This run uses the ASAP7 PDK with modified .lib files. The gates' delay, capacitance and power values were changed, so the results differ from those of the original ASAP7. The other PDK files (.lef, .gds, wire RC) are unchanged.

File: src/rtl/rr_arbiter_n_if.sv
// Bus between N requesting masters and the round-robin arbiter.
// The optional lock line exists only when RR_ARB_LOCK_EN is defined.
interface rr_arbiter_n_if #(
  parameter int N    = 4,
  parameter int ID_W = $clog2(N)
);
  logic [N-1:0]    req;
  logic [N-1:0]    ack;
  logic [ID_W-1:0] grant_id;
  logic            busy;
`ifdef RR_ARB_LOCK_EN
  logic            lock;

  modport master (output req, output lock, input ack, input grant_id, input busy);
  modport slave  (input req, input lock, output ack, output grant_id, output busy);
`else
  modport master (output req, input ack, input grant_id, input busy);
  modport slave  (input req, output ack, output grant_id, output busy);
`endif
endinterface

File: src/rtl/rr_arbiter_n.sv
// N-requester round-robin arbiter with registered requests and a grant quantum.
// Requests are registered once, the grant is computed from the registered requests
// and registered again, giving two edges from req to ack.
// Optional feature macro: RR_ARB_LOCK_EN (adds a lock input that suspends quantum rotation).
module rr_arbiter_n #(
  parameter int N       = 4,
  parameter int QUANTUM = 2
) (
  input  logic           clock_i,
  input  logic           reset_i,
  rr_arbiter_n_if.slave  bus
);
  localparam int ID_W  = $clog2(N);
  localparam int CNT_W = $clog2(QUANTUM + 1);
  localparam logic [CNT_W-1:0] QMAX = CNT_W'(QUANTUM);

  typedef enum logic {S_IDLE = 1'b0, S_OWN = 1'b1} state_t;

  state_t          state_q, state_d;
  logic [N-1:0]    req_q;
  logic [N-1:0]    ack_q, ack_d;
  logic [ID_W-1:0] gid_q, gid_d;
  logic            busy_q, busy_d;
  logic [ID_W-1:0] ptr_q, ptr_d;
  logic [CNT_W-1:0] cnt_q, cnt_d;
  logic            lock_w;

`ifdef RR_ARB_LOCK_EN
  assign lock_w = bus.lock;
`else
  assign lock_w = 1'b0;
`endif

  // Circular first-set search: returns {found, index}, scanning start, start+1, ... mod N.
  function automatic logic [ID_W:0] rr_search(input logic [N-1:0] v, input logic [ID_W-1:0] start);
    logic [ID_W:0]   r;
    logic [ID_W-1:0] idx_t;
    int              idx;
    r = '0;
    // Scan from the far end so the position closest to start wins.
    for (int k = N - 1; k >= 0; k--) begin
      idx = int'(start) + k;
      if (idx >= N) idx = idx - N;
      idx_t = ID_W'(idx);
      if (v[idx_t]) r = {1'b1, idx_t};
    end
    return r;
  endfunction

  // Index successor with wrap N-1 -> 0.
  function automatic logic [ID_W-1:0] nxt_idx(input logic [ID_W-1:0] x);
    return (x == ID_W'(N - 1)) ? '0 : x + 1'b1;
  endfunction

  // Saturating hold counter increment; never wraps.
  function automatic logic [CNT_W-1:0] cnt_inc(input logic [CNT_W-1:0] c);
    return (c == QMAX) ? QMAX : c + 1'b1;
  endfunction

  logic [N-1:0]  own_oh;
  logic [N-1:0]  others;
  logic [ID_W:0] srch;
  logic          do_grant;
  logic [ID_W-1:0] new_id;

  // Next-state and grant decision from registered requests, owner, pointer and hold count.
  always_comb begin
    state_d  = state_q;
    ack_d    = ack_q;
    gid_d    = gid_q;
    busy_d   = busy_q;
    ptr_d    = ptr_q;
    cnt_d    = cnt_q;
    do_grant = 1'b0;
    new_id   = '0;
    srch     = '0;
    own_oh   = N'(1) << gid_q;
    others   = req_q & ~own_oh;

    unique case (state_q)
      S_IDLE: begin
        if (|req_q) begin
          srch     = rr_search(req_q, ptr_q);
          do_grant = 1'b1;
          new_id   = srch[ID_W-1:0];
        end
      end
      S_OWN: begin
        if (!req_q[gid_q]) begin
          if (|others) begin
            // Owner released while others wait: hand off in the same edge, no bubble.
            srch     = rr_search(others, nxt_idx(gid_q));
            do_grant = 1'b1;
            new_id   = srch[ID_W-1:0];
          end else begin
            state_d = S_IDLE;
            ack_d   = '0;
            busy_d  = 1'b0;
            cnt_d   = '0;
          end
        end else if (!(|others) || lock_w || (cnt_q < QMAX)) begin
          cnt_d = cnt_inc(cnt_q);
        end else begin
          srch     = rr_search(others, nxt_idx(gid_q));
          do_grant = 1'b1;
          new_id   = srch[ID_W-1:0];
        end
      end
      default: state_d = S_IDLE;
    endcase

    if (do_grant) begin
      state_d = S_OWN;
      ack_d   = N'(1) << new_id;
      gid_d   = new_id;
      busy_d  = 1'b1;
      cnt_d   = CNT_W'(1);
      ptr_d   = nxt_idx(new_id);
    end
  end

  // Request capture stage and grant state registers, cleared asynchronously.
  always_ff @(posedge clock_i or posedge reset_i) begin
    if (reset_i) begin
      req_q   <= '0;
      state_q <= S_IDLE;
      ack_q   <= '0;
      gid_q   <= '0;
      busy_q  <= 1'b0;
      ptr_q   <= '0;
      cnt_q   <= '0;
    end else begin
      req_q   <= bus.req;
      state_q <= state_d;
      ack_q   <= ack_d;
      gid_q   <= gid_d;
      busy_q  <= busy_d;
      ptr_q   <= ptr_d;
      cnt_q   <= cnt_d;
    end
  end

  assign bus.ack      = ack_q;
  assign bus.grant_id = gid_q;
  assign bus.busy     = busy_q;
endmodule

File: src/flat_wrapper.sv
// flat-port wrapper written by rule: the top's interface ports become plain ports
module rr_arbiter_n_flat 
#(
  parameter int N       = 4,
  parameter int QUANTUM = 2
)
  (clock_i, reset_i, bus_req, bus_ack, bus_grant_id, bus_busy);
  rr_arbiter_n_if #(.N(N)) bus_i ();
  input  logic clock_i;
  input  logic reset_i;
  input wire logic [$bits(bus_i.req)-1:0] bus_req;
  output wire logic [$bits(bus_i.ack)-1:0] bus_ack;
  output wire logic [$bits(bus_i.grant_id)-1:0] bus_grant_id;
  output wire logic [$bits(bus_i.busy)-1:0] bus_busy;
  assign bus_i.req = bus_req;
  assign bus_ack = bus_i.ack;
  assign bus_grant_id = bus_i.grant_id;
  assign bus_busy = bus_i.busy;
  rr_arbiter_n #(.N(N), .QUANTUM(QUANTUM)) u_core (.clock_i(clock_i), .reset_i(reset_i), .bus(bus_i));
endmodule
File: config.mk
export PLATFORM = asap7
export DESIGN_NAME = rr_arbiter_n_flat
export DESIGN_NICKNAME = d
export VERILOG_FILES = /design/src/rtl/rr_arbiter_n_if.sv /design/src/rtl/rr_arbiter_n.sv /design/src/flat_wrapper.sv
export SDC_FILE = /design/constraint.sdc
export NUM_CORES = 1
export LEC_CHECK = 0
export ABC_AREA = 1
export BUFFER_PORTS_ARGS = -buffer_cell BUFx2_ASAP7_75t_R
export CAP_MARGIN = 5
export CORE_MARGIN = 1.5
export CORE_UTILIZATION = 45
export CORNER = TC
export CTS_CLUSTER_DIAMETER = 40
export CTS_CLUSTER_SIZE = 12
export DETAILED_ROUTE_END_ITERATION = 8
export PLACE_DENSITY = 0.72
export SYNTH_ARGS = -nofsm -noshare
export SYNTH_HDL_FRONTEND = slang
export SYNTH_SLANG_ARGS = --single-unit
export TC_NLDM_LIB_FILES = /design/modified/asap7sc7p5t_AO_RVT_TT_nldm_211120.lib /design/modified/asap7sc7p5t_INVBUF_RVT_TT_nldm_220122.lib /design/modified/asap7sc7p5t_OA_RVT_TT_nldm_211120.lib /design/modified/asap7sc7p5t_SIMPLE_RVT_TT_nldm_211120.lib /design/modified/asap7sc7p5t_SEQ_RVT_TT_nldm_220123.lib
File: constraint.sdc
# times in ps, capacitances in fF
create_clock -name clock_i -period 480 [get_ports clock_i]
set_input_delay 48 -clock clock_i [delete_from_list [all_inputs] [get_ports clock_i]]
set_output_delay 48 -clock clock_i [all_outputs]
set_load 1 [all_outputs]
File: asap7_excerpts/config.mk
# Excerpt of asap7/config.mk
# A value set with ?= is a default, which the design's own settings replace.
export DONT_USE_CELLS          = *x1p*_ASAP7* *xp*_ASAP7*
export DONT_USE_CELLS          += SDF* ICG*
export MIN_ROUTING_LAYER       ?= M2
export MIN_CLK_ROUTING_LAYER   ?= M4
export MAX_ROUTING_LAYER       ?= M7
File: asap7_excerpts/tech.lef
# Excerpt of asap7/lef/asap7_tech_1x_201209.lef
LAYER M2
  TYPE ROUTING ;
  DIRECTION HORIZONTAL ;
  WIDTH 0.018 ;
  PITCH 0.045 0.036 ;
END M2
LAYER M3
  TYPE ROUTING ;
  DIRECTION VERTICAL ;
  PITCH 0.036 ;
  WIDTH 0.018 ;
END M3
LAYER M4
  TYPE ROUTING ;
  DIRECTION HORIZONTAL ;
  PITCH 0.048 ;
  WIDTH 0.024 ;
END M4
LAYER M5
  TYPE ROUTING ;
  DIRECTION VERTICAL ;
  PITCH 0.048 ;
  WIDTH 0.024 ;
END M5
LAYER M6
  TYPE ROUTING ;
  DIRECTION HORIZONTAL ;
  PITCH 0.064 ;
  WIDTH 0.032 ;
END M6
LAYER M7
  TYPE ROUTING ;
  DIRECTION VERTICAL ;
  PITCH 0.064 ;
  WIDTH 0.032 ;
  TYPE ROUTING ;
  DIRECTION VERTICAL ;
END M7
# Excerpt of asap7/lef/asap7sc7p5t_28_R_1x_220121a.lef
SITE asap7sc7p5t
  CLASS CORE ;
  SIZE 0.054 BY 0.270 ;
END asap7sc7p5t
File: asap7_excerpts/setRC.tcl
# Excerpt of asap7/setRC.tcl
# kohm/um and fF/um, for estimates until the routed wires are extracted.
set_layer_rc -layer M2 -resistance 4.62311E-02 -capacitance 1.84542E-01
set_layer_rc -layer M3 -resistance 3.63251E-02 -capacitance 1.53955E-01
set_layer_rc -layer M4 -resistance 2.03083E-02 -capacitance 1.89434E-01
set_layer_rc -layer M5 -resistance 1.93005E-02 -capacitance 1.71593E-01
set_layer_rc -layer M6 -resistance 1.18619E-02 -capacitance 1.76146E-01
set_layer_rc -layer M7 -resistance 1.25311E-02 -capacitance 1.47030E-01
set_wire_rc -signal -resistance 3.23151E-02 -capacitance 1.73323E-01
set_wire_rc -clock -resistance 5.13971E-02 -capacitance 1.44549E-01
File: asap7_excerpts/modified/cells.lib
/* modified .lib (not the original values) */
/* Excerpt of the modified library that the flow read. It holds, for a selection of cell families,
   the type with the most total area after synthesis of run 1. It also covers part of the worst
   setup path after layout of run 1. Delay tables are given for some arcs of that path, cut to the
   rows and columns near its slews and loads. Where several tables fit an arc's edges, the slowest
   sets its delay; tables that set no delay on this path are left out. Further tables are examples,
   with their first few index points only. All files have the units and conditions of the first.
   Everything else is left out. */
/* /design/modified/asap7sc7p5t_AO_RVT_TT_nldm_211120.lib (modified) */
library (asap7sc7p5t_AO_RVT_TT_nldm_211120) {
  delay_model : table_lookup;
  capacitive_load_unit (1,ff);
  leakage_power_unit : "1pW";
  time_unit : "1ps";
  voltage_unit : "1V";
  nom_voltage : 0.7;
  lu_table_template (delay_template_7x7_x1) {
    variable_1 : input_net_transition;
    variable_2 : total_output_net_capacitance;
  }
  power_lut_template (power_template_7x7_x1) {
    variable_1 : input_transition_time;
    variable_2 : total_output_net_capacitance;
  }
  cell (AOI211x1_ASAP7_75t_R) {
    area : 0.17496;
    pin (Y) {
      direction : output;
      function : "(!A1 * !B * !C) + (!A2 * !B * !C)";
      timing () {
        related_pin : "C";
        timing_sense : negative_unate;
        timing_type : combinational;
        when : "(!A1 * A2 * !B)";
        cell_fall (delay_template_7x7_x1) {
          index_1 ("20, 40, 80");
          index_2 ("0.72, 1.44");
          values ( \
            "18.1448, 22.7343", \
            "23.9594, 30.222", \
            "31.6356, 40.1869" \
          );
        }
      }
    }
    pin (A1) {
      direction : input;
      capacitance : 0.714576;
    }
    pin (A2) {
      direction : input;
      capacitance : 0.7874;
    }
    pin (B) {
      direction : input;
      capacitance : 0.766185;
    }
    pin (C) {
      direction : input;
      capacitance : 0.838845;
    }
  }
  cell (AOI21x1_ASAP7_75t_R) {
    area : 0.11664;
    leakage_power () {
      value : 172.664;
    }
    pin (Y) {
      direction : output;
      function : "(!A1 * !B) + (!A2 * !B)";
      internal_power () {
        related_pin : "B";
        when : "(!A1 * !A2)";
        rise_power (power_template_7x7_x1) {
          index_1 ("5, 10");
          index_2 ("0.36, 0.72");
          values ( \
            "0.279023, 0.283364", \
            "0.272703, 0.278103" \
          );
        }
      }
    }
    pin (A1) {
      direction : input;
      capacitance : 0.967892;
    }
    pin (A2) {
      direction : input;
      capacitance : 0.838061;
    }
    pin (B) {
      direction : input;
      capacitance : 0.986902;
    }
  }
}
/* /design/modified/asap7sc7p5t_INVBUF_RVT_TT_nldm_220122.lib (modified) */
library (asap7sc7p5t_INVBUF_RVT_TT_nldm_211120) {
  lu_table_template (delay_template_7x7_x1) {
    variable_1 : input_net_transition;
    variable_2 : total_output_net_capacitance;
  }
  power_lut_template (power_template_7x7_x1) {
    variable_1 : input_transition_time;
    variable_2 : total_output_net_capacitance;
  }
  cell (BUFx12f_ASAP7_75t_R) {
    area : 0.26244;
    leakage_power () {
      value : 1129.59;
    }
    pin (Y) {
      direction : output;
      function : "A";
    }
    pin (A) {
      direction : input;
      capacitance : 2.17888;
    }
  }
  cell (BUFx6f_ASAP7_75t_R) {
    area : 0.1458;
    pin (Y) {
      direction : output;
      function : "A";
      timing () {
        related_pin : "A";
        timing_sense : positive_unate;
        timing_type : combinational;
        cell_fall (delay_template_7x7_x1) {
          index_1 ("20, 40, 80, 160");
          index_2 ("2.88, 5.76, 11.52, 23.04");
          values ( \
            "41.6704, 46.0186, 53.4035, 66.5463", \
            "53.4565, 58.0205, 65.662, 78.9125", \
            "69.7339, 74.7021, 82.6624, 96.2562", \
            "91.765, 97.3262, 106.03, 120.239" \
          );
        }
      }
    }
    pin (A) {
      direction : input;
      capacitance : 1.11867;
    }
  }
  cell (INVx1_ASAP7_75t_R) {
    area : 0.04374;
    leakage_power () {
      value : 84.9236;
    }
    pin (Y) {
      direction : output;
      function : "!A";
      internal_power () {
        related_pin : "A";
        rise_power (power_template_7x7_x1) {
          index_1 ("5, 10");
          index_2 ("0.72, 1.44");
          values ( \
            "0.198169, 0.203354", \
            "0.189466, 0.194358" \
          );
        }
      }
    }
    pin (A) {
      direction : input;
      capacitance : 0.626127;
    }
  }
  cell (INVx2_ASAP7_75t_R) {
    area : 0.05832;
    pin (Y) {
      direction : output;
      function : "!A";
      timing () {
        related_pin : "A";
        timing_sense : negative_unate;
        timing_type : combinational;
        cell_fall (delay_template_7x7_x1) {
          index_1 ("20, 40, 80");
          index_2 ("1.44, 2.88, 5.76");
          values ( \
            "17.7509, 24.0082, 33.4974", \
            "23.3096, 31.9582, 44.8283", \
            "30.4129, 42.3763, 60.3849" \
          );
        }
      }
    }
    pin (A) {
      direction : input;
      capacitance : 1.20474;
    }
  }
}
/* /design/modified/asap7sc7p5t_OA_RVT_TT_nldm_211120.lib (modified) */
library (asap7sc7p5t_OA_RVT_TT_nldm_211120) {
  lu_table_template (delay_template_7x7_x1) {
    variable_1 : input_net_transition;
    variable_2 : total_output_net_capacitance;
  }
  cell (OA21x2_ASAP7_75t_R) {
    area : 0.10206;
    leakage_power () {
      value : 215.165;
    }
    pin (Y) {
      direction : output;
      function : "(A1 * B) + (A2 * B)";
      timing () {
        related_pin : "B";
        timing_sense : positive_unate;
        timing_type : combinational;
        when : "(A1 * !A2)";
        cell_rise (delay_template_7x7_x1) {
          index_1 ("40, 80");
          index_2 ("1.44, 2.88");
          values ( \
            "59.4693, 67.0101", \
            "71.8472, 79.5933" \
          );
        }
      }
    }
    pin (A1) {
      direction : input;
      capacitance : 0.63234;
    }
    pin (A2) {
      direction : input;
      capacitance : 0.666776;
    }
    pin (B) {
      direction : input;
      capacitance : 0.652826;
    }
  }
}
/* /design/modified/asap7sc7p5t_SIMPLE_RVT_TT_nldm_211120.lib (modified) */
library (asap7sc7p5t_SIMPLE_RVT_TT_nldm_211120) {
  lu_table_template (delay_template_7x7_x1) {
    variable_1 : input_net_transition;
    variable_2 : total_output_net_capacitance;
  }
  cell (AND2x2_ASAP7_75t_R) {
    area : 0.08748;
    leakage_power () {
      value : 181.241;
    }
    pin (Y) {
      direction : output;
      function : "(A * B)";
    }
    pin (A) {
      direction : input;
      capacitance : 0.463993;
    }
    pin (B) {
      direction : input;
      capacitance : 0.505269;
    }
  }
  cell (AND3x1_ASAP7_75t_R) {
    area : 0.08748;
    pin (Y) {
      direction : output;
      function : "(A * B * C)";
      timing () {
        related_pin : "B";
        timing_sense : positive_unate;
        timing_type : combinational;
        cell_rise (delay_template_7x7_x1) {
          index_1 ("40, 80, 160");
          index_2 ("0.72, 1.44, 2.88");
          values ( \
            "38.7274, 43.6492, 52.0225", \
            "46.1989, 51.1537, 59.6842", \
            "56.4138, 61.6319, 70.302" \
          );
        }
      }
    }
    pin (A) {
      direction : input;
      capacitance : 0.566165;
    }
    pin (B) {
      direction : input;
      capacitance : 0.530894;
    }
    pin (C) {
      direction : input;
      capacitance : 0.530198;
    }
  }
  cell (NAND2x1_ASAP7_75t_R) {
    area : 0.08748;
    leakage_power () {
      value : 127.73;
    }
    pin (Y) {
      direction : output;
      function : "(!A) + (!B)";
    }
    pin (A) {
      direction : input;
      capacitance : 1.00008;
    }
    pin (B) {
      direction : input;
      capacitance : 1.00023;
    }
  }
  cell (NAND2x2_ASAP7_75t_R) {
    area : 0.1458;
    pin (Y) {
      direction : output;
      function : "(!A) + (!B)";
      timing () {
        related_pin : "B";
        timing_sense : negative_unate;
        timing_type : combinational;
        cell_rise (delay_template_7x7_x1) {
          index_1 ("10, 20, 40");
          index_2 ("1.44, 2.88");
          values ( \
            "20.0753, 26.0241", \
            "26.2291, 32.9926", \
            "35.0713, 44.1605" \
          );
        }
      }
    }
    pin (A) {
      direction : input;
      capacitance : 1.94127;
    }
    pin (B) {
      direction : input;
      capacitance : 2.05992;
    }
  }
  cell (NOR2x1_ASAP7_75t_R) {
    area : 0.08748;
    leakage_power () {
      value : 100.117;
    }
    pin (Y) {
      direction : output;
      function : "(!A * !B)";
    }
    pin (A) {
      direction : input;
      capacitance : 1.00136;
    }
    pin (B) {
      direction : input;
      capacitance : 1.01718;
    }
  }
  cell (NOR2x2_ASAP7_75t_R) {
    area : 0.1458;
    pin (Y) {
      direction : output;
      function : "(!A * !B)";
      timing () {
        related_pin : "B";
        timing_sense : negative_unate;
        timing_type : combinational;
        cell_fall (delay_template_7x7_x1) {
          index_1 ("40, 80, 160");
          index_2 ("2.88, 5.76, 11.52");
          values ( \
            "36.3244, 48.4708, 67.3578", \
            "48.1055, 64.9222, 89.9526", \
            "64.4953, 87.3888, 121.8" \
          );
        }
      }
    }
    pin (A) {
      direction : input;
      capacitance : 1.93079;
    }
    pin (B) {
      direction : input;
      capacitance : 2.05083;
    }
  }
  cell (OR2x2_ASAP7_75t_R) {
    area : 0.08748;
    leakage_power () {
      value : 222.275;
    }
    pin (Y) {
      direction : output;
      function : "(A) + (B)";
      timing () {
        related_pin : "A";
        timing_sense : positive_unate;
        timing_type : combinational;
        cell_rise (delay_template_7x7_x1) {
          index_1 ("5, 10");
          index_2 ("1.44, 2.88");
          values ( \
            "29.1566, 34.473", \
            "31.9366, 37.2782" \
          );
        }
      }
    }
    pin (A) {
      direction : input;
      capacitance : 0.57259;
    }
    pin (B) {
      direction : input;
      capacitance : 0.588463;
    }
  }
  cell (TIEHIx1_ASAP7_75t_R) {
    area : 0.04374;
    leakage_power () {
      value : 0.94698;
    }
    pin (H) {
      direction : output;
      function : "1";
    }
  }
  cell (XOR2x2_ASAP7_75t_R) {
    area : 0.16038;
    leakage_power () {
      value : 268.01;
    }
    pin (Y) {
      direction : output;
      function : "(A * !B) + (!A * B)";
      timing () {
        related_pin : "A";
        timing_sense : positive_unate;
        timing_type : combinational;
        when : "!B";
        cell_rise (delay_template_7x7_x1) {
          index_1 ("5, 10, 20");
          index_2 ("1.44, 2.88, 5.76");
          values ( \
            "42.1071, 49.2483, 61.4871", \
            "44.3122, 51.4485, 63.6871", \
            "48.4008, 55.5038, 67.6997" \
          );
        }
      }
    }
    pin (A) {
      direction : input;
      capacitance : 0.865587;
    }
    pin (B) {
      direction : input;
      capacitance : 0.913709;
    }
  }
}
/* /design/modified/asap7sc7p5t_SEQ_RVT_TT_nldm_220123.lib (modified) */
library (asap7sc7p5t_SEQ_RVT_TT_nldm_220123) {
  lu_table_template (delay_template_7x7) {
    variable_1 : input_net_transition;
    variable_2 : total_output_net_capacitance;
  }
  power_lut_template (passive_power_template_7x1) {
    variable_1 : input_transition_time;
  }
  cell (DFFASRHQNx1_ASAP7_75t_R) {
    area : 0.37908;
    leakage_power () {
      value : 326.067;
    }
    pin (QN) {
      direction : output;
      function : "IQN";
      timing () {
        related_pin : "CLK";
        timing_sense : non_unate;
        timing_type : rising_edge;
        cell_fall (delay_template_7x7) {
          index_1 ("40, 80, 160");
          index_2 ("1.44, 2.88");
          values ( \
            "84.0359, 95.1282", \
            "94.0621, 105.158", \
            "107.754, 118.833" \
          );
        }
      }
    }
    pin (CLK) {
      direction : input;
      capacitance : 0.393464;
      internal_power () {
        when : "(!D * !RESETN * !SETN * !QN)";
        rise_power (passive_power_template_7x1) {
          index_1 ("5, 10");
          values ( \
            "0.419212, 0.41465" \
          );
        }
      }
    }
    pin (D) {
      direction : input;
      capacitance : 0.477427;
    }
    pin (RESETN) {
      direction : input;
      capacitance : 0.628821;
    }
    pin (SETN) {
      direction : input;
      capacitance : 0.917532;
    }
    ff (IQN,IQNN) {
      clear : "!SETN";
      clocked_on : "CLK";
      next_state : "!D";
      preset : "!RESETN";
    }
  }
}
(results with the modified .lib)
After elaboration in Yosys (flattened, before gate mapping)
Index checks and enable logic that the tools add are counted.

storage, ports and cells
  output and inout port bits = 7
  word-level logic and storage cells = 172
  register bits = 16

cells by class
  add/subtract/negate cells = 17
  reduce and logical (&&, ||, !) cells = 7
  mux-type cells = 107
  order comparisons = 22
  shift-type cells = 2
  bitwise gates (word level) = 3
  equality and inequality tests = 7

operators by type and width
  operator                                                           count
  2-to-1 mux 2 bit                                                   64
  less-than comparator 2 x 3 -> 1 bit, second input constant         13
  binary-select mux 1 bit (select 2 bit)                             13
  2-to-1 mux 1 bit                                                   24
  greater-or-equal comparator 3 bit, second input constant           6
  2-to-1 mux 4 bit                                                   4
  subtractor 2 x 1 -> 2 bit, second input constant                   8
  adder 2 x 2 -> 3 bit, second input constant                        4
  OR reduction 4 bit                                                 2
  left shift 1 x 2 -> 4 bit, first input constant                    2
  adder 2 x 1 -> 2 bit, second input constant                        3
  adder 2 x 1 -> 3 bit, second input constant                        2
  equality test 2 bit, second input constant                         3
  greater-or-equal comparator 2 x 3 -> 1 bit, second input constant  2
  AND reduction 3 bit                                                2
  bitwise AND 4 bit                                                  1
  != test 2 x 1 -> 1 bit, second input constant                      2
  inverter 4 bit                                                     1
  case mux 2 bit (2 select lines)                                    1
  != test 3 x 1 -> 1 bit, second input constant                      1
  != test 3 x 2 -> 1 bit, second input constant                      1
  less-than comparator 2 bit, second input constant                  1
  case mux 1 bit (2 select lines)                                    1
  nonzero test 2 bit                                                 1
  3 further kinds                                                    3

Longest topological paths before layout
Gate-level depths: netlist of run 1.

  depth in word-level cells = 20
  mapped depth = 13
  gate-level depth less buffers = 12

Worst setup path after synthesis of run 1
OpenSTA, ideal clock, no wires.

  kind = register -> register
  start = reg u_core.gid_q[0] (netlist: u_core.bus.grant_id[0])
  end = reg u_core.ptr_q[0]
  clock period less this slack = 545.5 ps
  setup slack = -65.5 ps
  cell stages (with the launch flop) = 13
  required time = 447.0 ps
  arrival time = 512.5 ps
  path through = DFFASRHQNx1 > BUFx6f > BUFx12f > NAND2x2 > AOI21x1 > INVx1 > AOI21x1 > NOR2x1 > NAND2x1 > AOI21x1 > NOR2x2 > INVx3 > OA21x2

between the ends
  cells in the longest elaborated chain, start to end = 19
  elaborated cells on any way between the ends = 85
  those cells by class = add/sub: 9; order compare: 4; eq/ne: 2; shift: 1; mux: 64; bitwise: 2; reduce/logical: 3

RTL lines
  what                                                                                   RTL line                                 RTL
  from (decl)                                                                            rr_arbiter_n.sv:22                       logic [ID_W-1:0] gid_q, gid_d;
  from (signal assigned)                                                                 rr_arbiter_n.sv:136                      gid_q <= gid_d;
  adder 2 x 1 -> 2 bit / equality test 2 bit (equally long branches)                     rr_arbiter_n.sv:52                       return (x == ID_W'(N - 1)) ? '0 : x + 1'b1;
  2-to-1 mux 2 bit                                                                       rr_arbiter_n.sv:52
  adder 2 x 2 -> 3 bit                                                                   rr_arbiter_n.sv:42                       idx = int'(start) + k;
  greater-or-equal comparator 3 bit / subtractor 2 x 1 -> 2 bit (equally long branches)  rr_arbiter_n.sv:43                       if (idx >= N) idx = idx - N;
  2-to-1 mux 2 bit                                                                       rr_arbiter_n.sv:43
  2-to-1 mux 2 bit, on equally long branches                                             rr_arbiter_n.sv:90, rr_arbiter_n.sv:101
  2-to-1 mux 2 bit                                                                       rr_arbiter_n.sv:89                       if (!req_q[gid_q]) begin
  2-to-1 mux 2 bit                                                                       rr_arbiter_n.sv:80                       unique case (state_q)
  binary-select mux 1 bit (select 2 bit)                                                 rr_arbiter_n.sv:45                       if (v[idx_t]) r = {1'b1, idx_t};
  2-to-1 mux 1 bit (not written as such)                                                 rr_arbiter_n.sv:45
  2-to-1 mux 2 bit (4 in a row)                                                          rr_arbiter_n.sv:45
  2-to-1 mux 2 bit, on equally long branches                                             rr_arbiter_n.sv:90, rr_arbiter_n.sv:101
  2-to-1 mux 2 bit                                                                       rr_arbiter_n.sv:89
  case mux 2 bit (2 select lines)                                                        rr_arbiter_n.sv:80
  adder 2 x 1 -> 2 bit / equality test 2 bit (equally long branches)                     rr_arbiter_n.sv:52
  2-to-1 mux 2 bit                                                                       rr_arbiter_n.sv:52
  to (signal assigned)                                                                   rr_arbiter_n.sv:138                      ptr_q <= ptr_d;
  to (decl)                                                                              rr_arbiter_n.sv:24                       logic [ID_W-1:0] ptr_q, ptr_d;

Several ways; a longest one is shown, not always the timed one. The select of a mux whose other input is x is not followed.
A chain may end at the register's enable or synchronous reset.

Final worst setup path of run 1
Same ends and word-level chain as after synthesis.

The excerpt's cells in the synthesized netlist of run 1
cells by type
  library cell                   count  total area (um^2)
  DFFASRHQNx1                    16     6.065
  AOI21x1                        27     3.149
  INVx1                          31     1.356
  NAND2x1                        13     1.137
  AND2x2                         12     1.050
  NAND2x2                        4      0.583
  AOI211x1                       3      0.525
  BUFx12f                        2      0.525
  BUFx6f                         3      0.437
  NOR2x1                         5      0.437
  AND3x1                         4      0.350
  OR2x2                          4      0.350
  XOR2x2                         2      0.321
  INVx2                          5      0.292
  NOR2x2                         2      0.292
  OA21x2                         2      0.204
  TIEHIx1                        1      0.044
  types not in the excerpt (10)  26     2.829
  all cells                      162    19.945

Cell delays on the worst setup path of the routed design of run 1
Loads are pin plus wire capacitance. Wire resistance can move a delay away from a plain table lookup.

start of the path
  kind = register -> register
  launch clock arrival = 89.5 ps

arcs
  library cell  pins       transitions   input wire delay (ps)  slew at the input (ps)  output load (fF)  cell delay (ps)
  DFFASRHQNx1   CLK -> QN  rise -> fall  0.0                    49.8                    2.33              93.2
  BUFx6f        A -> Y     fall -> fall  0.1                    42.4                    6.38              59.7
  BUFx6f        A -> Y     fall -> fall  0.5                    25.8                    3.37              45.8
  NAND2x2       B -> Y     fall -> rise  0.2                    17.4                    0.60              20.8
  AND3x1        B -> Y     rise -> rise  0.0                    54.5                    2.54              52.6
  INVx2         A -> Y     rise -> fall  0.4                    37.6                    0.99              20.0
  AOI21x1       A1 -> Y    fall -> rise  0.1                    21.0                    2.95              34.1
  AOI211x1      C -> Y     rise -> fall  0.3                    57.1                    0.88              28.8
  AOI21x1       A2 -> Y    fall -> rise  0.1                    43.2                    4.39              51.4
  NOR2x2        B -> Y     rise -> fall  1.0                    81.7                    5.83              65.5
  INVx3         A -> Y     fall -> rise  0.4                    72.4                    2.15              35.4
  OA21x2        B -> Y     rise -> rise  0.2                    41.4                    0.60              55.5

end of the path
  arrival time = 655.7 ps
  required time = 552.6 ps
  setup slack = -103.1 ps

(results with the modified .lib)
==> results of run 1 <==
==> synthesized netlist by cell type <==
cell type,count
BUFx2,1
OA22x2,1
NAND2x1,13
INVx8,1
OR2x2,4
TIEHIx1,1
DFFASRHQNx1,16
INVx2,5
AO21x1,11
OA21x2,2
NAND3x1,1
AND2x2,12
BUFx12f,2
INVx3,2
AOI211x1,3
NOR2x2,2
NAND2x2,4
INVx6,2
INVx1,31
NOR2x1,5
BUFx6f,3
OAI21x1,1
AO32x1,1
AOI21x1,27
XOR2x2,2
AND3x1,4
AOI22x1,5
==> routing by layer <==
metal | up-vias | wire (um) | track usage (%)
M6 | 0 | 0 | 0
M1 | 630 | - | -
M3 | 39 | 230 | 13.6
M2 | 859 | 146 | 11.4
M7 | - | 0 | 0
M5 | 0 | 7 | 1.50
M4 | 9 | 17 | 1.40
==> kinds of logic (layout without fill, tap and decap cells) <==
kind of cell / after synthesis / count (layout) / synth area share [%]
AO/OA/AOI/OAI: 51 / 51 / 29.8
XOR/XNOR: 2 / 2 / 1.61
flip-flops: 16 / 16 / 30.4
buffers and inverters: 47 / 103 / 16.1
AND/OR/NAND/NOR: 45 / 45 / 21.9
other: 1 / 16 / 0.219
==> power by group through the flow <==
stage	combinational [uW]	sequential, uW	clock, uW
global placement	325	112	0
finish	392	103	25.7
detailed placement	331	112	0
CTS	374	102	26.1
global route	409	104	27.5
floorplan	285	103	0
==> layout make-up <==
| class | count | area share, % |
|---|---|---|
| Clock buffer | 4 | 1.47 |
| Inverter | 41 | 8.25 |
| Multi-Input combinational cell | 98 | 40.4 |
| Sequential cell | 16 | 22.6 |
| Tap cell | 48 | 5.21 |
| Tie cell | 16 | 2.60 |
| Timing Repair Buffer | 58 | 19.5 |
==> what timing repair did <==
item                                    in CTS  in global routing
endpoints found under the setup margin      11                 11
pin swaps                                   10                  2
hold buffers                                 8                  0
setup buffers                                9                  2
cloned                                       1                  0
resized for setup                            3                  5
hold endpoints to repair                     4                  0
==> worst max-delay path, cell delays in order, from the launching register on <==
cell and delay (ps):
DFFASRHQNx1 93, BUFx6f 60, BUFx6f 46, NAND2x2 21
AND3x1 53, INVx2 20, AOI21x1 34, AOI211x1 29
AOI21x1 51, NOR2x2 66, INVx3 35, OA21x2 55
==> how the worst min path moves through the flow <==
stage | from | cells past startpoint | to
floorplan | bus_req[0] | 0 | u_core.req_q[0]$_DFF_PP0_
global placement | bus_req[3] | 1 | u_core.req_q[3]$_DFF_PP0_
detailed placement | bus_req[3] | 1 | u_core.req_q[3]$_DFF_PP0_
CTS | reset_i | 2 | u_core.bus.busy$_DFFE_PP0P_
global route | reset_i | 2 | u_core.req_q[3]$_DFF_PP0_
finish | reset_i | 2 | u_core.bus.busy$_DFFE_PP0P_
==> flip-flops by register name, summed over array words and instances (netlist names) <==
signal               cells
u_core.state_q           1
u_core.cnt_q             2
u_core.req_q             4
u_core.bus.grant_id      2
u_core.ptr_q             2
u_core.bus.ack           4
u_core.bus.busy          1
==> per-stage QoR <==
step           setup TNS, ps  utilization, %  instances  setup WS (ps)
2_1_floorplan           -309               -        177          -61.9
3_3_place_gp            -645            56.4        257          -89.2
3_5_place_dp            -736            56.4        257           -103
4_1_cts                 -710            61.4        279          -95.0
5_1_grt                 -940            62.4        281           -115
6_report                -774            62.4        281           -103
==> impl.org, run 1 <==
** Clock tree
- Total clock buffers created by CTS :: 3
- Number of H-tree levels :: 1
- TritonCTS built the clock tree.
- Worst-case clock buffer depth :: 2
- The clock reaches the later pin of the worst-skew pair after about 90 ps.
- The clock net in this run drives a total of 16 sinks.
- CTS placed an instance of BUFx2 at the clock tree root.
- After clock tree synthesis, the clock-pin slew on the worst setup and hold paths is 50 ps.

** Layout
- Growth of design area from synthesis to finish :: 34.7%
- Share of layout cells above drive strength 1 :: 44.6%
- Number of fillers in the final layout :: 218
- Leaving out fill and tap cells, the most frequent cell in the layout is BUFx3.
- Combined flip-flop and latch cell area :: 6.07 um2
- Leaving out fill and tap cells, the most frequent cells in the layout are BUFx3 (29), INVx1 (28), AOI21x1 (27).
- N_diodes :: 0
- Area of all placed cells without fillers :: ~27 um2
- Summing all multi-input logic gate instances after layout gives between 10 and 15 um2.
- After the last flow step, the layout net total stands at between 200 and 250.

** Pwr
- Sequential share of power :: 19.7%
- Cell internal power was estimated by the tool at 312 uW.
- Power per standard cell area :: about 19000 nW/um2
- LEAKAGE :: approximately 0.027 uW
- IR analysis of the VDD net gives a maximum drop of 0.00368 V.
- In this run, the combinational gates consume about three quarters of the power.
- The share of total power dissipated in the clock network is slightly below 5%.
- After layout, the design draws a total of slightly above 500 uW.
- Net switching power of the design :: 208 uW
- In this run switching power makes up approximately two fifths of total power.

** GRT
- Global routing finished with a remaining overflow of 0.
- Combined global-route utilization of all metal layers :: 5.83%
- Wire length of the first global-routing pass :: 684 um
- The via count of the first global-routing pass was ~1600.
- Entering global routing, the biggest net connects 17 pins.

** Synthesis
- Summing the sequential cell areas from Yosys gives a little under a third of the chip area.
- Mapped Cells :: 162
- A synthesized cell averages between 0.1 and 0.15 um2.
- DFFASRHQNx1 takes more of the synthesized area than any other cell.
- Top post-synthesis cells by area :: DFFASRHQNx1 (30%), AOI21x1 (16%), INVx1 (6.8%)
- Area share of the leading cell type in the synthesized netlist :: between 30% and 40%
- Post-Synthesis Cell Area :: ~20 um2
- Flop and latch count out of synthesis :: 16
- Total number of yosys warnings :: 1
- Unique cell type count in the Yosys netlist :: 27

** Placement
- Half-perimeter wire length of the detailed placement result :: around 320 um
- Routability cong. :: between 0.5 and 0.6
- The count of buffers added on input and output ports is 12.
- Placed Instance Area :: between 20 and 25 um2

** Die
- Once the floorplan was initialized, standard cells occupied ~46% of the core.
- I/O pins :: 13
- Die height :: 9.66 um
- Core ar. :: roughly 43 um2
- FP Rows :: 24
- Die area :: between 90 and 100 um2
- Floorplan die width :: 9.66 um

** Worst setup path
- STA puts the critical path data required time at ~550 ps.
- Reg-to-reg setup timing slack :: -103 ps
- Arr. time, crit path :: 656 ps
- Counting cells, the worst reg-to-reg path comes to 11.
- The critical path is of the flop to flop type.
- The startpoint identified for the worst register-to-register timing path is u_core.bus.grant_id[0]$_DFFE_PP0P_.
- The most critical setup path has its startpoint at u_core.bus.grant_id[0]$_DFFE_PP0P_.
- The worst setup path is launched from a flop.
- Of all nets on the critical path, the largest fanout is 6.
- STA classifies the critical path endpoint as a flop.
- In this run the critical register-to-register path is captured at u_core.ptr_q[0]$_DFFE_PP0P_.
- The critical path ends at u_core.ptr_q[0]$_DFFE_PP0P_.

** STA
- Static timing analysis puts the maximum clock frequency at roughly 1700 MHz.
- Setup slack on the critical path of the routed design comes to -103 ps.
- Final setup skew :: between 6 and 7 ps
- The number of max-slew violations in the final report came to 0.
- Hold Vio Cnt, Final :: 0
- Max-slew headroom at the worst pin :: 33.6%
- Post-route fraction of the period consumed by the critical path :: 121%
- Minimum clock period after layout :: 583 ps
- At the pin with the least slew margin, the transition time is roughly 210 ps.
- Across all hold checks on the routed design, the worst slack comes to between 15 and 20 ps.
- Setup violations remaining at the end of the flow were counted as 11.
- Setup repair after global routing could not meet its margin everywhere.

** Routing
- Detailed-route wire length per cell :: ~1.4 um
- The first detailed-routing pass ran for 3 iterations.
- Across all layers, the routed design uses about 1500 vias.
- DRT Wirelength :: around 400 um
- In this run the remaining antenna-violating nets after routing total 0.
- Post-detailed-route via-to-cell ratio :: 5.47
- First DRT Iteration DRCs :: 43
- In the routed design, unresolved DRC markers number 0.

** Run status
- Result of the run :: complete, but fails checks
- The final reports fail on negative setup slack.

** Run
- # Max-Cap Violations :: 0

** Hold path
- Tightest Hold Check Type :: primary input to asynchronous set/reset pin
No activity file was read; power rests on OpenSTA's default activity.
==> run 2, diff against run 1 <==
--- a/config.mk
+++ b/config.mk
@@ -15,6 +15,7 @@
 export CTS_CLUSTER_SIZE = 12
 export DETAILED_ROUTE_END_ITERATION = 8
 export PLACE_DENSITY = 0.72
+export SKIP_LAST_GASP = 1
 export SYNTH_ARGS = -nofsm -noshare
 export SYNTH_HDL_FRONTEND = slang
 export SYNTH_SLANG_ARGS = --single-unit
(results with the modified .lib)
==> run 2 against run 1 <==
  * The flow still finishes with violations (negative setup slack)
  * First-iteration DRC count unchanged
  * Total power about the same
  * Die area unchanged
  * Sequential power is essentially flat
  * Clock power about the same
  * Sequential cell count did not move
  * Via count is the same
  * Setup slack did not move
==> impl.org, run 2 (same netlist as run 1, synthesis figures left out) <==
** Die
- The boundary pin count is 13 (unchanged).
- Die area :: 93.3 um2 (unchanged)
- FP Rows :: 24 (unchanged)
- Core ar. :: 43.0 um2 (unchanged)
- Die height :: 9.66 um (unchanged)
- The die boundary width came to 9.66 um (unchanged).
- Initial Util :: 46.3% (unchanged)

** Worst setup path
- Critical path start-end classification :: flop to flop (unchanged)
- Arr. time, crit path :: 656 ps (about the same)
- The worst path required time is 553 ps (about the same).
- Worst Path Max Fanout :: 6 (unchanged)
- The capturing element type of the critical path was a flop (unchanged).
- CP startpoint kind :: flop (unchanged)

** Routing
- The routed length per instance came to 1.43 um (unchanged).
- The starting DRC count in detailed routing came to 43 (unchanged).
- The DRC violations left came to 0 (unchanged).
- Post-detailed-route via-to-cell ratio :: 5.47 (unchanged)
- The routed via count came to 1537 (unchanged).
- Number of nets still failing antenna checks after routing :: 0 (unchanged)
- DRT Wirelength :: 402 um (unchanged)
- The detailed-router iteration count before antenna repair was 3 (unchanged).

** Layout
- The share of post-route cells with drive strength above 1 was 44.2% (was 44.6%).
- Area of all placed cells without fillers :: 26.9 um2 (about the same)
- Final #Nets :: 240 (unchanged)
- The layout overhead on the synthesized area came to 34.7% (about the same).
- N_diodes :: 0 (unchanged)
- Number of fillers in the final layout :: 219 (was 218)
- Commonest non-fill, non-tap cells in the layout: INVx1 (29), BUFx3 (29), AOI21x1 (27) (was BUFx3 (29), INVx1 (28), AOI21x1 (27)).

** Clock tree
- The number of buffers created by CTS came to 3 (unchanged).
- Worst-case clock buffer depth :: 2 (unchanged)
- Total number of clock tree sinks :: 16 (unchanged)
- The H-tree level count is 1 (unchanged).
- TritonCTS clock tree :: built (unchanged)
- The clock edge transition at the registers on the reported setup and hold paths was 50 ps (about the same).
- The worst-skew pair later-pin latency was 90 ps (about the same).
- The library cell used as clock root buffer was BUFx2 (unchanged).

** Placement
- Port Buffer Count :: 12 (unchanged)
- The cell area after placement was 24.3 um2 (unchanged).
- Half-perimeter wire length of the detailed placement result :: 319 um (unchanged)
- Setup Slack @ Placement :: -103 ps (unchanged)
- Routability cong. :: 0.521 (unchanged)

** STA
- The count of final setup violators was 11 (unchanged).
- Max-slew headroom at the worst pin :: 33.6% (unchanged)
- Hold Vio Cnt, Final :: 0 (unchanged)
- The upper clock frequency limit is 1710 MHz (unchanged).
- The sum of negative setup slack came to -776 ps (was -774 ps).
- Worst hold-check slack :: 17.3 ps (unchanged)
- The clock period minus worst slack was 583 ps (unchanged).
- The final critical-path share of the clock period was 121% (unchanged).
- Actual slew at the worst max-slew pin :: 213 ps (unchanged)
- Number of pins with negative max-slew slack in the final report :: 0 (unchanged)
- RSZ-0062 raised after global routing :: true (unchanged)
- Setup ws final :: -103 ps (unchanged)
- Final setup skew :: 6.06 ps (unchanged)

** Hold path
- Tightest Hold Check Type :: primary input to asynchronous set/reset pin (unchanged)

** Run status
- Violated checks: negative setup slack (unchanged).
- Result of the run :: complete, but fails checks (unchanged)

** GRT
- The first-pass GRT wire length is 684 um (unchanged).
- The maximum number of pins on one net before global-route repair was 17 (unchanged).
- The final global-route overflow total is 0 (unchanged).
- The via count of the first global-routing pass came to 1559 (unchanged).
- Combined global-route utilization of all metal layers :: 5.83% (unchanged)

** Pwr
- Power per standard cell area :: 19300 nW/um2 (about the same)
- Power, Total :: 519 uW (was 520 uW)
- The highest ir drop seen on vdd is 0.00368 V (about the same).
- LEAKAGE :: 0.0268 uW (about the same)

** Run
- # Max-Cap Violations :: 0 (unchanged)
[run 2: layout make-up]
class	count	area [um2]	area share [%]
inverter	41	2.20	8.20
timing repair buffer	58	5.23	19.5
clock buffer	4	0.394	1.47
sequential	16	6.07	22.6
multi-input combinational	98	10.9	40.4
tie	16	0.700	2.61
tap	48	1.40	5.21
[run 2: power breakdown]
group | internal (uW) | total [uW] | switching, uW
clock | 14.6 | 25.7 | 11.1
sequential | 92.2 | 103 | 10.4
combinational | 205 | 391 | 186
[run 2: critical path: stages, from the launching register on]
cell and delay [ps]:
DFFASRHQNx1 93, BUFx6f 60, BUFx6f 46, NAND2x2 21, AND3x1 53, INVx2 20, AOI21x1 34, AOI211x1 29
AOI21x1 51, NOR2x2 66, INVx3 35, OA21x2 55
[run 2: repair_timing]
action | CTS | global route
resized for setup | 3 | 4
setup buffers | 9 | 2
gates cloned | 1 | 0
hold buffers | 8 | 0
hold endpoints to repair | 4 | 0
pin swaps | 10 | 2
endpoints found under the setup margin | 11 | 11
[run 2: stage by stage]
stage                     instances  utilization (%)
after floorplan                 177                -
after global placement          257             56.4
after global routing            281             62.4
after detailed placement        257             56.4
after CTS                       279             61.4
final                           281             62.4
[run 2: routing by layer]
metal	global-route usage [%]	routed length (um)	vias to the layer above
M5	1.50	7	0
M3	13.6	230	39
M4	1.40	17	9
M1	-	-	630
M7	0	0	-
M6	0	0	0
M2	11.4	146	859
[run 2: path summary, 6_finish.rpt]
check / cells past startpoint / slack (ps) / to / from
setup / recovery: 11 / -103 / u_core.ptr_q[0]$_DFFE_PP0P_ / u_core.bus.grant_id[0]$_DFFE_PP0P_
hold / removal: 2 / 17 / u_core.bus.busy$_DFFE_PP0P_ / reset_i
setup reg to reg: 11 / -103 / u_core.ptr_q[0]$_DFFE_PP0P_ / u_core.bus.grant_id[0]$_DFFE_PP0P_
hold reg to reg: 2 / 102 / u_core.bus.busy$_DFFE_PP0P_ / u_core.bus.busy$_DFFE_PP0P_
max in group asynchronous: 2 / 424 / u_core.ptr_q[1]$_DFFE_PP0P_ / reset_i
min in group clock_i: 3 / 35 / u_core.req_q[2]$_DFF_PP0_ / bus_req[2]
==> run 3, diff against run 2 <==
--- a/config.mk
+++ b/config.mk
@@ -9,12 +9,12 @@
 export BUFFER_PORTS_ARGS = -buffer_cell BUFx2_ASAP7_75t_R
 export CAP_MARGIN = 5
 export CORE_MARGIN = 1.5
-export CORE_UTILIZATION = 45
+export CORE_UTILIZATION = 59
 export CORNER = TC
 export CTS_CLUSTER_DIAMETER = 40
 export CTS_CLUSTER_SIZE = 12
 export DETAILED_ROUTE_END_ITERATION = 8
-export PLACE_DENSITY = 0.72
+export PLACE_DENSITY = 0.86
 export SKIP_LAST_GASP = 1
 export SYNTH_ARGS = -nofsm -noshare
 export SYNTH_HDL_FRONTEND = slang
==> constraint.sdc (replaced) <==
# times in ps, capacitances in fF
create_clock -name clock_i -period 540 [get_ports clock_i]
set_input_delay 54 -clock clock_i [delete_from_list [all_inputs] [get_ports clock_i]]
set_output_delay 54 -clock clock_i [all_outputs]
set_load 1 [all_outputs]
(results with the modified .lib)
==> run 3 against run 2 <==
  * The run still ends with negative setup slack unresolved
  * Critical path depth is 1 lower
  * Clock-buffer cell count stayed put
  * Largest cell class unchanged
  * Global-route usage is 0.51 points higher
  * Final area is 5.9% lower
  * Cell count is 7.8% lower
  * Core utilization is 15 points higher
  * Maximum frequency is 0.86% higher
  * Worst hold slack worse by 12 ps
  * Total power is 18% lower
  * First-iteration DRC count is 33% lower
  * Clock skew is 0.52 ps lower
  * Sequential power is 7% lower
  * Largest power group unchanged
==> impl.org, run 3 (same netlist as run 1, synthesis figures left out) <==
** Run status
- Result of the run: complete, but fails checks (unchanged).
- Violated checks :: negative setup slack (unchanged)

** Clock tree
- Total number of clock tree sinks :: 16 (unchanged)
- The worst-case clock buffer depth is 2 (unchanged).
- The number of buffers created by CTS came to 3 (unchanged).
- The clock edge transition at the registers on the reported setup and hold paths came to 48 ps (was 50 ps).
- The library cell used as clock root buffer was BUFx2 (unchanged).
- Worst-skew pair later-pin latency :: 88 ps (was 90 ps)
- TritonCTS clock tree :: built (unchanged)
- Number of H-tree levels :: 1 (unchanged)

** Routing
- DRT Wirelength :: 382 um (was 402 um)
- The count of antenna-violating nets left after detailed routing was 0 (unchanged).
- The routed length per instance was 1.47 um (was 1.43 um).
- The DRC violations left was 0 (unchanged).
- Total number of vias :: 1497 (was 1537)
- The routed wire length on M4 was 35 um (was 17 um).
- The detailed-router iteration count before antenna repair is 2 (was 3).
- Post-detailed-route via-to-cell ratio :: 5.78 (was 5.47)
- The starting DRC count in detailed routing was 29 (was 43).
- The wire length on M2 came to 139 um (was 146 um).
- The wire length on M3 was 202 um (was 230 um).

** Placement
- The cell total after placement is 248 (was 257).
- The number of buffers inserted by port buffering is 12 (unchanged).
- The HPWL after detailed placement came to 308 um (was 319 um).
- Routability cong. :: 0.523 (was 0.521)

** Worst setup path
- Reg-to-reg setup timing slack :: -38 ps (was -103 ps)
- Critical Path RT :: 605 ps (was 553 ps)
- The slowest cell on the critical path is DFFASRHQNx1 (unchanged).
- Worst Path Max Fanout :: 8 (was 6)
- The kind of critical path is flop to flop (unchanged).
- Most repeated library cell on the critical path :: AOI21x1
- CP startpoint kind :: flop (unchanged)
- Critical Path Max Stage Delay :: 134 ps (was 93 ps)
- Crit path cell chain :: INVx6 > NAND2x2 > AOI21x1 > AOI21x1 > BUFx3 > OAI21x1 > AOI22x1 > AOI21x1 > INVx2 > NAND3x1 (was BUFx6f > BUFx6f > NAND2x2 > AND3x1 > INVx2 > AOI21x1 > AOI211x1 > AOI21x1 > NOR2x2 > INVx3 > OA21x2)
- Worst R2R Path Depth :: 10 (was 11)
- The buffer and inverter count on the worst path was 3 (was 4).
- The data arrival time of the critical path came to 643 ps (was 656 ps).
- The endpoint of the most critical register-to-register path is u_core.ptr_q[1]$_DFFE_PP0P_ (was u_core.ptr_q[0]$_DFFE_PP0P_).
- The capturing element type of the critical path was a flop (unchanged).
- The launch instance of the worst register-to-register path is u_core.ptr_q[0]$_DFFE_PP0P_ (was u_core.bus.grant_id[0]$_DFFE_PP0P_).
- The family with the most delay on the worst path is compound AO/OA/AOI/OAI gates (unchanged).

** Hold path
- The kind of path behind the tightest hold check is primary input to flop (was primary input to asynchronous set/reset pin).
- Start point of the worst min-delay path :: bus_req[0]
- Hold Path Cell Cnt :: 2
- Endpoint of the worst hold path :: u_core.req_q[0]$_DFF_PP0_

** Layout
- N_diodes :: 0 (unchanged)
- Final std cells w/o fill :: 259 (was 281)
- The layout overhead on the synthesized area was 26.8% (was 34.7%).
- Share of layout cells above drive strength 1 :: 41.0% (was 44.2%)
- Commonest non-fill, non-tap cells in the layout: INVx1 (29), AOI21x1 (27), BUFx2 (19), BUFx3 (19) (was INVx1 (29), BUFx3 (29), AOI21x1 (27)).
- The number of filler cells placed in the layout was 118 (was 219).
- The number of nets at the end of the flow is 224 (was 240).
- The final standard cell utilization of the core was 77.2% (was 62.4%).
- The library cell used most frequently in the layout, excluding fill and tap cells, is INVx1.

** GRT
- The first-pass GRT wire length was 639 um (was 684 um).
- The all-layer global routing usage is 6.35% (was 5.83%).
- The maximum number of pins on one net before global-route repair is 17 (unchanged).
- GRT Residual Overflow :: 0 (unchanged)
- The via count of the first global-routing pass is 1445 (was 1559).

** STA
- Total Negative Setup Slacks :: -137 ps (was -776 ps)
- Final setup skew :: 5.54 ps (was 6.06 ps)
- The post-layout worst setup margin was -38.2 ps (was -103 ps).
- The final critical-path share of the clock period came to 107% (was 121%).
- Max-slew headroom at the worst pin :: 35.8% (was 33.6%)
- The count of final setup violators was 7 (was 11).
- The upper clock frequency limit came to 1730 MHz (was 1710 MHz).
- Number of pins with negative max-slew slack in the final report :: 0 (unchanged)
- RSZ-0062 raised after global routing: true (unchanged).
- The measured slew at the worst slew-check pin came to 206 ps (was 213 ps).
- Minimum clock period after layout :: 578 ps (was 583 ps)
- The number of hold-slack violations in the final timing report is 0 (unchanged).

** Die
- The die boundary width is 8.81 um (was 9.66 um).
- The initial cell density of the core was 60.9% (was 46.3%).
- The height of the die is 8.81 um (was 9.66 um).
- The boundary pin count came to 13 (unchanged).
- Core ar. :: 32.8 um2 (was 43.0 um2)
- The total number of placement rows came to 21 (was 24).
- The total die area came to 77.7 um2 (was 93.3 um2).

** Run
- The number of max-capacitance violations reported came to 0 (unchanged).

** Pwr
- Power per standard cell area :: 16900 nW/um2 (was 19300 nW/um2)
- LEAKAGE :: 0.0243 uW (was 0.0268 uW)
- Peak ir drop on the vdd network :: 0.0104 V (was 0.00368 V)
run 3: changes by cell type in the layout (fill, tap and decap cells not counted):
cell,delta
BUFx3,-10
BUFx2,-5
AND2x2,+2
AND2x4,-2
BUFx6f,-2
NAND2x1,-2
NAND2x2,+2
BUFx4f,+1
INVx3,-1
INVx4,+1
run 3: worst reg2reg max path, stage by stage (launching register included):
cell         delay, ps
DFFASRHQNx1        134
INVx6               58
NAND2x2             32
AOI21x1             29
AOI21x1             36
BUFx3               63
OAI21x1             36
AOI22x1             49
AOI21x1             51
INVx2               27
NAND3x1             40
run 3: where the power goes:
group	total [uW]	internal, uW	switching (uW)
Clock	22.5	13.0	9.57
Sequential	95.7	82.0	13.7
Combinational	310	155	155
run 3: cell type report:
type                            count  area, um2  share of cell area, %
Sequential cell                    16       6.07                   24.0
Tie cell                           16      0.700                   2.77
Timing Repair Buffer               42       3.82                   15.1
Inverter                           41       2.22                   8.77
Tap cell                           42       1.22                   4.84
Clock buffer                        4      0.394                   1.56
Multi-Input combinational cell     98       10.9                   43.0
run 3: what timing repair did:
| action | CTS | global route |
|---|---|---|
| hold buffers | 4 | 0 |
| hold endpoints to repair | 4 | 0 |
| pin swaps | 9 | 11 |
| setup endpoints to repair | 11 | 10 |
| setup buffers | 3 | 0 |
| gates resized for setup | 10 | 4 |
run 3: worst max path at each step:
| stage | from | depth (start not counted) | endpoint | slack, ps |
|---|---|---|---|---|
| finish | u_core.ptr_q[0]$_DFFE_PP0P_ | 10 | u_core.ptr_q[1]$_DFFE_PP0P_ | -38 |
| global route | u_core.ptr_q[0]$_DFFE_PP0P_ | 12 | u_core.ptr_q[1]$_DFFE_PP0P_ | -55 |
| CTS | u_core.bus.grant_id[0]$_DFFE_PP0P_ | 11 | u_core.ptr_q[0]$_DFFE_PP0P_ | -30 |
| detailed placement | u_core.bus.grant_id[0]$_DFFE_PP0P_ | 10 | u_core.ptr_q[0]$_DFFE_PP0P_ | -61 |
| global placement | u_core.bus.grant_id[0]$_DFFE_PP0P_ | 10 | u_core.ptr_q[0]$_DFFE_PP0P_ | -44 |
| floorplan | u_core.bus.grant_id[0]$_DFFE_PP0P_ | 12 | u_core.ptr_q[0]$_DFFE_PP0P_ | -6 |
run 3: per-stage QoR:
step                cell area (um2)  worst slack [ps]  total power (uW)  hold WS, ps
finish                         25.3             -38.2               428         5.44
floorplan                      20.6             -5.54               341         41.3
global route                   25.3             -55.3               443         2.72
global placement               23.7             -44.5               382         72.2
CTS                            25.1             -30.4               423         5.04
detailed placement             23.7             -61.4               387         72.7
run 3: metal layers:
metal	vias to the layer above	track usage [%]	part of all wire [%]
M7	-	0	0
M6	0	0	0
M5	0	1.19	1.0
M4	7	1.53	9.2
M3	81	14.3	53
M2	811	13.4	36
M1	598	-	-
